### config.mk
export PLATFORM = asap7
export DESIGN_NAME = mips_memarb
export DESIGN_NICKNAME = d
export VERILOG_FILES = /design/src/rtl/mips_memarb_pkg.sv /design/src/rtl/mips_memarb_cnt.sv /design/src/rtl/mips_memarb.sv
export SDC_FILE = /design/constraint.sdc
export NUM_CORES = 1
export LEC_CHECK = 0
export ABC_AREA = 1
export BUFFER_PORTS_ARGS = -buffer_cell BUFx4_ASAP7_75t_R
export CAP_MARGIN = 20
export CORE_ASPECT_RATIO = 1.2
export CORE_MARGIN = 1
export CORE_UTILIZATION = 32
export CORNER = WC
export DETAILED_ROUTE_END_ITERATION = 6
export PLACE_DENSITY = 0.84
export SLEW_MARGIN = 20
export SYNTH_ARGS = -nofsm -noshare
export SYNTH_HDL_FRONTEND = slang
export SYNTH_SLANG_ARGS = --single-unit
### constraint.sdc
# times in ps, capacitances in fF
create_clock -name clk -period 595 [get_ports clk]
set_input_delay 0 -clock clk [delete_from_list [all_inputs] [get_ports clk]]
set_output_delay 0 -clock clk [all_outputs]
set_load 2 [all_outputs]
### src/rtl/mips_memarb_pkg.sv
// Shared definitions for the two-master memory arbiter: FSM state encoding
// and the width of the outstanding-transfer counter.
package mips_memarb_pkg;

  typedef enum logic [1:0] {
    IDLE  = 2'd0,
    OWN_P = 2'd1,
    OWN_D = 2'd2
  } state_t;

  // Wide enough for MAX_OUTST up to 15.
  localparam int CNT_W = 4;

endpackage

### src/rtl/mips_memarb_cnt.sv
// Outstanding-transfer counter: counts accepted strobes not yet acknowledged.
// Simultaneous inc/dec holds the value; dec at zero is ignored.
module mips_memarb_cnt
  import mips_memarb_pkg::*;
#(
  parameter int MAX_OUTST = 4
) (
  input  logic clk,
  input  logic rst,
  input  logic inc,
  input  logic dec,
  input  logic clr,
  output logic full,
  output logic empty
);

  localparam logic [CNT_W-1:0] MAX_C = CNT_W'(MAX_OUTST);

  logic [CNT_W-1:0] cnt;
  logic             dec_ok;

  assign dec_ok = dec & ~empty;
  assign full   = (cnt == MAX_C);
  assign empty  = (cnt == '0);

  always_ff @(posedge clk) begin
    if (rst || clr) begin
      cnt <= '0;
    end else if (inc && !dec_ok) begin
      cnt <= cnt + 1'b1;
    end else if (dec_ok && !inc) begin
      cnt <= cnt - 1'b1;
    end
  end

endmodule

### src/rtl/mips_memarb.sv
// Arbiter sharing one pipelined Wishbone slave between the MIPS program and
// data masters. Define MIPS_MEMARB_RR_EN for round-robin tie-break (default: dmem wins).
module mips_memarb
  import mips_memarb_pkg::*;
#(
  parameter int MAX_OUTST = 4
) (
  input  logic        clk,
  input  logic        rst,
  input  logic        pmem_cyc_i,
  input  logic        pmem_stb_i,
  input  logic [31:2] pmem_adr_i,
  output logic        pmem_stall_o,
  output logic        pmem_ack_o,
  output logic [31:0] pmem_dat_o,
  input  logic        dmem_cyc_i,
  input  logic        dmem_stb_i,
  input  logic        dmem_we_i,
  input  logic [3:0]  dmem_sel_i,
  input  logic [31:2] dmem_adr_i,
  input  logic [31:0] dmem_dat_i,
  output logic        dmem_stall_o,
  output logic        dmem_ack_o,
  output logic [31:0] dmem_dat_o,
  output logic        mem_cyc_o,
  output logic        mem_stb_o,
  output logic        mem_we_o,
  output logic [3:0]  mem_sel_o,
  output logic [31:2] mem_adr_o,
  output logic [31:0] mem_dat_o,
  input  logic        mem_stall_i,
  input  logic        mem_ack_i,
  input  logic [31:0] mem_dat_i
);

  state_t state_q, state_d;
  logic   full, empty;

`ifdef MIPS_MEMARB_RR_EN
  // Set when dmem should win the next tie; reset leaves pmem preferred.
  logic prio_d;
`endif

  mips_memarb_cnt #(
    .MAX_OUTST(MAX_OUTST)
  ) u_cnt (
    .clk  (clk),
    .rst  (rst),
    .inc  (mem_stb_o & ~mem_stall_i),
    .dec  (mem_ack_i),
    .clr  (state_d == IDLE),
    .full (full),
    .empty(empty)
  );

  always_comb begin
    state_d = state_q;
    case (state_q)
      IDLE: begin
        if (pmem_cyc_i && dmem_cyc_i) begin
`ifdef MIPS_MEMARB_RR_EN
          state_d = prio_d ? OWN_D : OWN_P;
`else
          state_d = OWN_D;
`endif
        end else if (pmem_cyc_i) begin
          state_d = OWN_P;
        end else if (dmem_cyc_i) begin
          state_d = OWN_D;
        end
      end
      // Release on abort, or at a quiet point when the other master waits.
      OWN_P: if (!pmem_cyc_i || (empty && !pmem_stb_i && dmem_cyc_i)) state_d = IDLE;
      OWN_D: if (!dmem_cyc_i || (empty && !dmem_stb_i && pmem_cyc_i)) state_d = IDLE;
      default: state_d = IDLE;
    endcase
  end

  always_ff @(posedge clk) begin
    if (rst) state_q <= IDLE;
    else     state_q <= state_d;
  end

`ifdef MIPS_MEMARB_RR_EN
  always_ff @(posedge clk) begin
    if (rst) begin
      prio_d <= 1'b0;
    end else if (state_q == IDLE && state_d == OWN_P) begin
      prio_d <= 1'b1;
    end else if (state_q == IDLE && state_d == OWN_D) begin
      prio_d <= 1'b0;
    end
  end
`endif

  // Acks are suppressed during rst so a reset mid-transfer never completes one.
  always_comb begin
    mem_cyc_o    = 1'b0;
    mem_stb_o    = 1'b0;
    mem_we_o     = 1'b0;
    mem_sel_o    = 4'h0;
    mem_adr_o    = '0;
    mem_dat_o    = 32'h0;
    pmem_stall_o = 1'b1;
    dmem_stall_o = 1'b1;
    pmem_ack_o   = 1'b0;
    dmem_ack_o   = 1'b0;
    case (state_q)
      OWN_P: begin
        mem_cyc_o    = pmem_cyc_i;
        mem_stb_o    = pmem_cyc_i & pmem_stb_i & ~full;
        mem_sel_o    = 4'hF;
        mem_adr_o    = pmem_adr_i;
        pmem_stall_o = mem_stall_i | full;
        pmem_ack_o   = mem_ack_i & pmem_cyc_i & ~rst;
      end
      OWN_D: begin
        mem_cyc_o    = dmem_cyc_i;
        mem_stb_o    = dmem_cyc_i & dmem_stb_i & ~full;
        mem_we_o     = dmem_we_i;
        mem_sel_o    = dmem_sel_i;
        mem_adr_o    = dmem_adr_i;
        mem_dat_o    = dmem_dat_i;
        dmem_stall_o = mem_stall_i | full;
        dmem_ack_o   = mem_ack_i & dmem_cyc_i & ~rst;
      end
      default: ;
    endcase
  end

  assign pmem_dat_o = mem_dat_i;
  assign dmem_dat_o = mem_dat_i;

endmodule
### Yosys cells after proc, flatten, opt, wreduce, memory -nomap -nowiden

Index checks and enable logic that the tools add are counted.

* $add $sub $neg: 2
* eq/ne operators: 3
* mux-type cells: 18
* bitwise operators: 15
* reduce and logical (&&, ||, !) cells: 20

Operators with widths (count)
* $pmux W30 S2: 1
* $mux W32: 1
* $and A1 B1 Y1: 10
* $mux W2: 5
* $mux W4: 2
* $pmux W4 S2: 1
* $logic_and A1 B1 Y1: 7
* $logic_not A1 Y1: 6
* $pmux W2 S3: 1
* $mux W1: 5
* $add A4 B1 Y4 const B: 1
* $eq A4 B3 Y1 const B: 1
* $logic_not A2 Y1: 2
* $logic_not A4 Y1: 1
* $not A1 Y1: 4
* $pmux W1 S2: 2
* $sub A4 B1 Y4 const B: 1
* $logic_or A1 B1 Y1: 3
* $eq A2 B1 Y1 const B: 1
* $eq A2 B2 Y1 const B: 1
* $reduce_bool A2 Y1: 1
* $or A1 B1 Y1: 1

* flip-flop bits (word level): 6
* input bits: 137
* output and inout bits: 137
* word-level logic and storage cells: 60

### Depth between registers and ports, before layout

Gate-level depths: netlist of run 1.

* word-level depth: 9
* gate-level depth with buffers: 12
* depth with buffers taken out: 11

### By module

Synthesis of run 1 repeated with hierarchy kept, for this count alone.

* cells, all modules: 231
* area, all modules: 24.057 sq um

By module, submodules not included
* mips_memarb: times used 1, cells an instance 185, area each 18.692 sq um, sequential area each 0.583 sq um
* mips_memarb_cnt: times used 1, cells an instance 46, area each 5.365 sq um, sequential area each 1.166 sq um

### Least setup slack after synthesis of run 1

OpenSTA, ideal clock, no wires.

* path type: flip-flop to flip-flop
* from: register state_q[1]
* to: register u_cnt.cnt[2]
* setup time: 29.6 ps
* arrival: 428.9 ps
* required time: 565.4 ps
* slack: 136.5 ps
* cell stages (with the launch flop): 12
* path buffers: 0
* period minus slack after synthesis: 458.5 ps
* path through: DFFHQNx1 -> INVx4 -> NOR2x2 -> NAND3x1 -> AOI21x1 -> NAND2x2 -> FAx1 -> NAND2x1 -> OAI21x1 -> NAND2x1 -> AND2x2 -> NOR2x1

* cells in the longest elaborated chain, start to end: 6
* elaborated cells between the ends (all ways): 18
* those cells by class: eq/ne: 2; mux: 8; bitwise: 1; reduce/logical: 7

Ends and longest elaborated chain
* start, declared: line mips_memarb.sv:36 `state_t state_q, state_d;`
* start signal, assigned: line mips_memarb.sv:81 `else state_q <= state_d;`
* $mux W2, or another cell as far along: line mips_memarb.sv:68 `end else if (dmem_cyc_i) begin`
* $mux W2 or $pmux W1 S2 (tied branches): line mips_memarb.sv:66, mips_memarb.sv:108
* $mux W2 or $and A1 B1 Y1 (tied branches): line mips_memarb.sv:60, mips_memarb.sv:49
* $pmux W2 S3 or $logic_not A1 Y1 (tied branches): line mips_memarb.sv:58, mips_memarb_cnt.sv:31
* $logic_not A2 Y1 or $logic_and A1 B1 Y1 (tied branches): line mips_memarb.sv:51, mips_memarb_cnt.sv:31
* $logic_or A1 B1 Y1 or $reduce_bool A2 Y1 (tied branches)
* end signal, assigned: line mips_memarb_cnt.sv:30 `cnt <= cnt + 1'b1;`
* end signal, assigned: line mips_memarb_cnt.sv:32 `cnt <= cnt - 1'b1;`
* end, declared: line mips_memarb_cnt.sv:19 `logic [CNT_W-1:0] cnt;`

Parallel ways exist; a longest one is shown, timed or not.
A chain may end at the register's enable or synchronous reset.

### Worst setup path after layout of run 1

* from: register u_cnt.cnt[2]
* to: register u_cnt.cnt[2]

* cells in the longest elaborated chain, start to end: 8
* elaborated cells between the ends (all ways): 29
* those cells by class: add/sub: 2; eq/ne: 1; mux: 6; bitwise: 6; reduce/logical: 14

Ends and longest elaborated chain
* $eq A4 B3 Y1 or $logic_not A4 Y1 (tied branches): line mips_memarb_cnt.sv:23, mips_memarb_cnt.sv:24
* $not A1 Y1, or another cell as far along: line mips_memarb.sv:111, mips_memarb.sv:119
* $and A1 B1 Y1, or another cell as far along: line mips_memarb.sv:119 `mem_stb_o = dmem_cyc_i & dmem_stb_i & ~full;`
* $pmux W1 S2, or another cell as far along: line mips_memarb.sv:108 `case (state_q)`
* $and A1 B1 Y1, or another cell as far along: line mips_memarb.sv:49 `.inc (mem_stb_o & ~mem_stall_i),`
* $logic_not A1 Y1 or $pmux W2 S3 (tied branches): line mips_memarb_cnt.sv:31, mips_memarb.sv:58
* $logic_and A1 B1 Y1 or $logic_not A2 Y1 (tied branches): line mips_memarb_cnt.sv:31, mips_memarb.sv:51
* $reduce_bool A2 Y1 (no source line) or $logic_or A1 B1 Y1 (tied branches)

Parallel ways exist; a longest one is shown, timed or not. The select of a mux whose other input is x is not followed.

==> key figures, run 1 <==
Place
  • IO Port Bufs: 177
  • Placed cells: 399
  • Placed Area: 36.7 µm²
  • GPL Wtd Cong: 0.537
  • DP HPWL: 700 µm
  • Pre-CTS WS: 129 ps

Timing
  • Final min period: 459 ps
  • RSZ-0062 raised after global routing: no
  • Final Hold Viols: 0
  • Slew of the pin with the lowest slew margin: 175 ps
  • Setup ws final: 136 ps
  • Final Hold Slack: 0.0605 ps
  • Final setup viols: 0
  • Clock Skew: 3.98 ps
  • Period utilization: 77.1%
  • Max Fclk: 2.18 GHz
  • Final Max Slew Viols: 0
  • Relative slew slack: 45.4%
  • Setup_tns: 0 ps

Routing
  • Drt drc: 0
  • Average wire per standard cell: 1.99 µm
  • Routed vias/inst: 6.14
  • ANT nets after route: 0
  • First-pass DRT Iterations: 4
  • Vias: 2,485
  • WL final: 806 µm
  • 1st-iter DRT viols: 47

Setup path
  • Setup CP Type: reg2reg
  • Crit-path most repeated cell: NAND2x1
  • CP Launch Type: flip-flop
  • CP delay by family, top: simple AND/OR/NAND/NOR gates
  • CP max FO: 4
  • Critical-path top delay cell: DFFHQNx1
  • CP peak stage delay: 100 ps
  • Crit end category: flip-flop
  • CP arrival: 494 ps
  • Critical path buffers and inverters: 1
  • Critical-path cell list: INVx2, NAND2x1, OAI21x1, AOI21x1, NAND2x2, FAx1, NAND2x1, OAI21x1, NAND2x1, AND2x2, NOR2x1
  • Crit path required time: 631 ps

Finish
  • Post-Layout Cell Count: 405
  • Finished Cell Area: 37.1 µm²
  • Fin nets: 478
  • Most common cell after layout, fill and taps aside: BUFx4
  • Share of cells above drive strength 1: 60.2%
  • Commonest non-fill, non-tap cells in the layout: BUFx4, AND3x1, AO22x1
  • Layout area overhead: 67.5%
  • Utilization after layout: 55.2%
  • ANT cells: 0
  • FILL cells: 369

Clock tree
  • Worst-Skew Late Latency: 55 ps
  • CTS Buf Count: 3
  • Clock tree root driver cell: BUFx2
  • CTS Buffer Depth: 2
  • # clock sinks: 6
  • Cts repair resizes: 0
  • H-tree levels: 1
  • Clock Pin Slew Worst Setup and Hold Paths: 19 ps
  • CTS tree: built

Die
  • Area of the core: 67.4 µm²
  • Die height: 11.1 µm
  • Initial Util: 32.9%
  • I/O pin total: 274
  • Die ar.: 107 µm²
  • Row cnt: 33
  • Die width: 9.60 µm

Power
  • Sw frac: 33.4%
  • Power per cell area: 1800 nW/µm²
  • Leakage: 612 nW
  • Int Pwr: 0.0439 mW
  • Combinational Power Share: 70.4%
  • Total Power: 0.0669 mW
  • Clock power share: 13.2%
  • Switching power: 0.0224 mW
  • VDD IR max: 0.403 mV
  • Flop pwr share: 16.3%

Synth
  • Synth warn: 1
  • Netlist Area Pre-Place: 22.2 µm²
  • Sequential area share after synthesis: 7.89%
  • Distinct cells, synth: 23
  • Flops & latches, synth: 6
  • Syn Nets: 368
  • Gate Count Post-Synth: 230
  • Syn avg cell area: 0.0964 µm²

Global routing
  • GR Overflow Total: 0
  • Vias in the first global route: 2,419
  • First-pass GRT wire length: 1.20 mm
  • Largest net degree at the start of global routing: 38
  • All-Layer GR Usage: 8.77%

Flow run
  • Number of max-cap violations: 0

Outcome
  • Status: finished, final reports clean

Hold path
  • Worst Hold Class: in2out
## layer usage
metal,track usage [%],vias up,routed length [µm]
M7,0,-,0
M6,1.07,0,7
M5,5.64,34,104
M4,3.97,172,117
M3,16.5,222,335
M2,16.5,1119,241
M1,-,938,-
## sequential cells by signal (all words and copies together) (netlist names)
register	count
u_cnt.cnt	4
state_q	2
## kinds of logic (layout without fill, tap and decap cells)
group | after synthesis | after routing | synth area share [%]
AOI/OAI and AO/OA | 54 | 54 | 29.4
and+or+nand+nor | 72 | 72 | 31.5
buffers and inverters | 97 | 206 | 30.3
DFF | 6 | 6 | 7.89
adders and majority gates | 1 | 1 | 0.920
## power groups by stage
| stage | clock network, mW | logic [mW] | registers (mW) |
|---|---|---|---|
| floorplan | 0 | 0.0296 | 0.0110 |
| global route | 0.00937 | 0.0492 | 0.0110 |
| global placement | 0 | 0.0469 | 0.0112 |
| finish | 0.00886 | 0.0471 | 0.0109 |
| CTS | 0.00896 | 0.0475 | 0.0109 |
| detailed placement | 0 | 0.0472 | 0.0112 |
## what timing repair did
| item | 4_1_cts | 5_1_grt |
|---|---|---|
| hold buffers | 2 | 0 |
| hold endpoints to repair | 3 | 0 |
| setup buffers | 0 | 0 |
## cell type report
class	instances	area [µm²]	share of cell area, %
repair buffers	183	18.5	49.8
multi-input cells	127	13.7	36.9
well taps	66	1.92	5.18
flip-flops and latches	6	1.76	4.75
inverters	19	0.962	2.59
clock buffers	4	0.292	0.785
## synthesized netlist by cell type
| cell type | count | share of area [%] |
|---|---|---|
| AND2x2 | 5 | 2.0 |
| AND2x4 | 1 | 0.66 |
| AND3x1 | 36 | 14 |
| AND4x1 | 2 | 0.92 |
| AO21x1 | 9 | 3.6 |
| AO22x1 | 30 | 18 |
| AOI211x1 | 1 | 0.79 |
| AOI21x1 | 7 | 3.7 |
| BUFx2 | 77 | 25 |
| BUFx6f | 1 | 0.66 |
| DFFHQNx1 | 6 | 7.9 |
| FAx1 | 1 | 0.92 |
| INVx1 | 14 | 2.8 |
| INVx2 | 3 | 0.79 |
| INVx4 | 2 | 0.79 |
| NAND2x1 | 12 | 4.7 |
| NAND2x2 | 2 | 1.3 |
| NAND3x1 | 4 | 2.9 |
| NOR2x1 | 7 | 2.8 |
| NOR2x2 | 2 | 1.3 |
| NOR3x1 | 1 | 0.72 |
| OA21x2 | 1 | 0.46 |
| OAI21x1 | 6 | 3.2 |
## worst paths after layout
check,from,endpoint,slack [ps],cells past startpoint
worst max-delay path,u_cnt.cnt[2],u_cnt.cnt[2],136,11
worst max register to register,u_cnt.cnt[2],u_cnt.cnt[2],136,11
worst min register to register,u_cnt.cnt[3],u_cnt.cnt[3],106,2
worst min-delay path,mem_dat_i[1],pmem_dat_o[1],0.06,0
Power figures use the tool's default switching activity.
==> inputs of run 2 (changes only) <==
Clock period 595 ps to 480 ps, I/O delays scaled along.
==> run 2 against run 1 <==
Against the previous run: maximum frequency grew 3.9%; critical path depth shrank 4; die area is the same; utilization is the same; power grew 23%; flip-flop and latch count is the same; count of clock-buffer cells in the layout is the same; critical endpoint is now u_cnt.cnt[0].
==> key figures, run 2 (synthesis gave the netlist of run 1 again) <==
Setup path
  • Critical path buffers and inverters: 3
  • CP max FO: 34
  • RR Endpoint: u_cnt.cnt[0]
  • CP arrival: 488 ps
  • CP peak stage delay: 116 ps
  • FF-to-FF setup slack: 38 ps
  • Setup CP Type: reg2reg
  • R2R depth: 7
  • Critical-path top delay cell: DFFHQNx1
  • CP Launch Type: flip-flop
  • Critical-path cell list: INVx4, BUFx2, AND3x1, AO21x1, AOI21x1, INVx1, AOI21x1
  • Crit-path most repeated cell: AOI21x1
  • CP delay by family, top: buffers and inverters
  • Crit end category: flip-flop
  • Crit path required time: 527 ps
  • CP Depth: 7
  • Reg-to-reg startpoint: state_q[1]

Timing
  • Setup_tns: 0 ps
  • Final Hold Slack: 0.0605 ps
  • Final Hold Viols: 0
  • Final Max Slew Viols: 0
  • Slew of the pin with the lowest slew margin: 176 ps
  • Final setup viols: 0
  • Final min period: 442 ps
  • RSZ-0062 raised after global routing: no
  • Period utilization: 92.0%
  • Relative slew slack: 45.0%
  • Clock Skew: 4.06 ps
  • Max Fclk: 2.26 GHz

Place
  • IO Port Bufs: 177
  • DP HPWL: 697 µm
  • Placed Area: 36.8 µm²
  • GPL Wtd Cong: 0.542

Finish
  • Share of cells above drive strength 1: 60.2%
  • Commonest non-fill, non-tap cells in the layout: BUFx4, AND3x1, AO22x1
  • Fin nets: 478
  • FF+latch area: 1.76 µm²
  • Reg with most FFs: u_cnt.cnt
  • FILL cells: 384
  • Area of the multi-input gates: 13.7 µm²
  • Utilization after layout: 55.2%
  • Largest regs: u_cnt.cnt x4, state_q x2
  • Largest register FFs: 4
  • ANT cells: 0
  • Finished Cell Area: 37.1 µm²
  • Layout area overhead: 67.5%
  • Most common cell after layout, fill and taps aside: BUFx4

Routing
  • Drt drc: 0
  • ANT nets after route: 0
  • 1st-iter DRT viols: 32
  • Average wire per standard cell: 1.99 µm
  • First-pass DRT Iterations: 3
  • Routed vias/inst: 6.12
  • WL final: 805 µm
  • Vias: 2,477

Die
  • I/O pin total: 274
  • Row cnt: 33
  • Area of the core: 67.4 µm²
  • Die width: 9.60 µm
  • Die ar.: 107 µm²
  • Initial Util: 32.9%
  • Die height: 11.1 µm

Outcome
  • Status: finished, final reports clean

Power
  • Total Power: 0.0825 mW
  • Leakage: 613 nW
  • Power per cell area: 2220 nW/µm²
  • VDD IR max: 0.497 mV

Clock tree
  • H-tree levels: 1
  • Clock tree root driver cell: BUFx2
  • # clock sinks: 6
  • CTS Buf Count: 3
  • Worst-Skew Late Latency: 54 ps
  • CTS Buffer Depth: 2
  • CTS tree: built
  • Cts repair resizes: 0
  • Clock Pin Slew Worst Setup and Hold Paths: 18 ps

Hold path
  • Worst Hold Launch: mem_dat_i[1]
  • Worst hold endpoint: pmem_dat_o[1]
  • Worst Hold Class: in2out
  • Hold path depth: 0

Global routing
  • All-Layer GR Usage: 8.62%
  • GR Overflow Total: 0
  • Largest net degree at the start of global routing: 38
  • First-pass GRT wire length: 1.18 mm
  • Vias in the first global route: 2,426

Flow run
  • Number of max-cap violations: 0
-- run 2: cell counts in the layout (fill, tap and decap cells not counted) --
Identical to the previous run, type by type.
-- run 2: worst max-delay path by stage --
stage                    start           end  slack (ps)
floorplan           state_q[1]  u_cnt.cnt[2]          21
global placement    state_q[1]  u_cnt.cnt[3]          47
detailed placement  state_q[1]  u_cnt.cnt[0]          39
CTS                 state_q[1]  u_cnt.cnt[0]          37
global route        state_q[1]  u_cnt.cnt[3]          23
finish              state_q[1]  u_cnt.cnt[0]          38
-- run 2: worst reg2reg max path, stage delays in order (launching register included) --
cell and delay (ps):
DFFHQNx1 116, INVx4 25, BUFx2 101, AND3x1 66, AO21x1 40, AOI21x1 28
INVx1 38, AOI21x1 22
-- run 2: per-stage QoR --
stage | setup WS [ps] | instances
after floorplan | 21.5 | 230
after global placement | 47.1 | 400
final | 38.4 | 405
after global routing | 23.2 | 405
after detailed placement | 39.4 | 400
after CTS | 37.5 | 405
-- run 2: power by group --
part           switching (mW)  internal (mW)  leakage [nW]  total (mW)
sequential           0.000894         0.0126          16.1      0.0136
clock                 0.00431        0.00649          3.77      0.0108
combinational          0.0222         0.0353           593      0.0581
total                  0.0274         0.0544           613      0.0825
-- run 2: area by class of cell --
type                            count  share of cell area [%]
Multi-Input combinational cell    127                    36.9
Timing Repair Buffer              183                    49.8
Inverter                           19                    2.59
Clock buffer                        4                   0.785
Tap cell                           66                    5.18
Sequential cell                     6                    4.75
-- run 2: layer usage --
metal / wire (µm) / vias up / GRT usage [%]
M2: 243 / 1128 / 16.9
M1: - / 938 / -
M7: 0 / - / 0
M6: 7 / 0 / 1.07
M4: 121 / 170 / 3.97
M3: 315 / 207 / 15.0
M5: 116 / 34 / 6.48
-- run 2: timing repair --
action / 4_1_cts / 5_1_grt
hold endpoints to repair: 2 / 0
hold buffers: 1 / 0
setup buffers: 0 / 0
==> inputs of run 3 (changes only) <==
Settings changed: REMOVE_ABC_BUFFERS set to 1, SLEW_MARGIN 20 to not set.
==> run 3 against run 2 <==
Against the previous run: clock skew grew 0.81 ps; first-iteration DRC count grew 9.4%; sequential power is essentially flat; critical path type unchanged; clock power is essentially flat; final area shrank 0.20%; combinational power grew 1%; global-route usage grew 5.9 points; register-to-register slack lost 15 ps; maximum frequency shrank 3.4%; power grew 0.71%; non-clock buffer count shrank 1.
==> key figures, run 3 (synthesis gave the netlist of run 1 again) <==
Finish
  • Utilization after layout: 55.0%
  • Reg with most FFs: u_cnt.cnt
  • Share of cells above drive strength 1: 60.1%
  • Layout area overhead: 67.2%
  • Largest register FFs: 4
  • Commonest non-fill, non-tap cells in the layout: BUFx4, AND3x1, AO22x1
  • ANT cells: 0
  • Largest regs: u_cnt.cnt x4, state_q x2
  • Most common cell after layout, fill and taps aside: BUFx4
  • FILL cells: 374
  • Fin nets: 477

Timing
  • Max Fclk: 2.19 GHz
  • Setup ws final: 23.0 ps
  • Clock Skew: 4.87 ps
  • Final setup viols: 0
  • Final Hold Viols: 0
  • RSZ-0062 raised after global routing: no
  • Final min period: 457 ps
  • Relative slew slack: 44.8%
  • Final Max Slew Viols: 0
  • Slew of the pin with the lowest slew margin: 177 ps
  • Final Hold Slack: 0.0792 ps
  • Period utilization: 95.2%

Clock tree
  • CTS Buffer Depth: 2
  • Clock Pin Slew Worst Setup and Hold Paths: 17 ps
  • Post-CTS Setup Repair Bufs: 0
  • CTS tree: built
  • Worst-Skew Late Latency: 54 ps
  • H-tree levels: 1
  • Clock tree root driver cell: BUFx2
  • # clock sinks: 6
  • CTS Buf Count: 3

Power
  • Leakage: 611 nW
  • Total Power: 0.0831 mW
  • Power per cell area: 2240 nW/µm²
  • VDD IR max: 0.511 mV

Routing
  • M4 wire len: 285 µm
  • 1st-iter DRT viols: 35
  • M3 Wirelength: 325 µm
  • Average wire per standard cell: 3.32 µm
  • ANT nets after route: 0
  • Routed vias/inst: 6.31
  • Drt drc: 0
  • WL final: 1.34 mm
  • Vias: 2,550
  • First-pass DRT Iterations: 4
  • DRT M2 WL: 270 µm

Global routing
  • Largest net degree at the start of global routing: 38
  • All-Layer GR Usage: 14.6%
  • First-pass GRT wire length: 1.73 mm
  • Vias in the first global route: 2,506
  • GR Overflow Total: 0

Hold path
  • Hold path depth: 0
  • Worst Hold Class: in2out
  • Worst Hold Launch: mem_dat_i[12]
  • Worst hold endpoint: dmem_dat_o[12]

Outcome
  • Status: finished, final reports clean

Die
  • Die ar.: 107 µm²
  • Die width: 9.60 µm
  • Die height: 11.1 µm
  • Row cnt: 33
  • I/O pin total: 274
  • Area of the core: 67.4 µm²
  • Initial Util: 32.9%

Setup path
  • RR Endpoint: u_cnt.cnt[2]
  • CP arrival: 491 ps
  • Crit path required time: 514 ps
  • Reg-to-reg startpoint: u_cnt.cnt[2]
  • CP Launch Type: flip-flop
  • FF-to-FF setup slack: 23 ps
  • Crit end category: flip-flop
  • R2R depth: 11
  • Setup CP Type: reg2reg
  • CP max FO: 4

Place
  • DP HPWL: 1.24 mm
  • GPL Wtd Cong: 0.611
  • Pre-CTS WS: 15.9 ps
  • IO Port Bufs: 177

Flow run
  • Number of max-cap violations: 0
==> run 3: metrics by stage <==
step	cells	instance area, µm²	setup TNS (ps)
floorplan	152	16.4	-470
CTS	404	37.1	0
detailed placement	399	36.7	0
global placement	399	36.7	0
global route	404	37.1	0
finish	404	37.1	0
==> run 3: per-layer routing <==
metal | GRT usage, % | part of all wire, %
M2 | 18.3 | 20
M3 | 15.7 | 24
M4 | 13.7 | 21
M5 | 26.3 | 31
M6 | 4.91 | 3.0
M7 | 0 | 0
==> run 3: worst max-delay path by stage <==
stage,startpoint,to,slack (ps),cells past startpoint
2_1_floorplan,state_q[0],u_cnt.cnt[2],-179,10
3_3_place_gp,u_cnt.cnt[2],u_cnt.cnt[2],30,11
3_5_place_dp,u_cnt.cnt[2],u_cnt.cnt[2],16,11
4_1_cts,u_cnt.cnt[2],u_cnt.cnt[2],22,11
5_1_grt,u_cnt.cnt[2],u_cnt.cnt[2],2,11
6_report,u_cnt.cnt[2],u_cnt.cnt[2],23,11
==> run 3: report_power, final <==
| part | total, mW | internal [mW] | switching (mW) |
|---|---|---|---|
| clock network | 0.0108 | 0.00649 | 0.00435 |
| registers | 0.0136 | 0.0126 | 0.000894 |
| logic | 0.0587 | 0.0353 | 0.0228 |
| total | 0.0831 | 0.0544 | 0.0280 |
==> run 3: final cells by class <==
cell class	count	area, µm²	area share [%]
flip-flops and latches	6	1.76	4.76
inverters	19	0.962	2.60
well taps	66	1.92	5.19
multi-input cells	127	13.7	37.0
repair buffers	182	18.4	49.7
clock buffers	4	0.292	0.786
==> run 3: what timing repair did <==
item,in CTS,in global routing
endpoints found under the hold margin,2,0
hold buffers,1,0
gates resized for setup,0,0
==> run 3: worst max-delay path, cell delays in order (launching register included) <==
cell,delay [ps]
DFFHQNx1,100
INVx2,28
NAND2x1,27
OAI21x1,28
AOI21x1,48
NAND2x2,33
FAx1,55
NAND2x1,29
OAI21x1,16
NAND2x1,22
AND2x2,34
NOR2x1,16
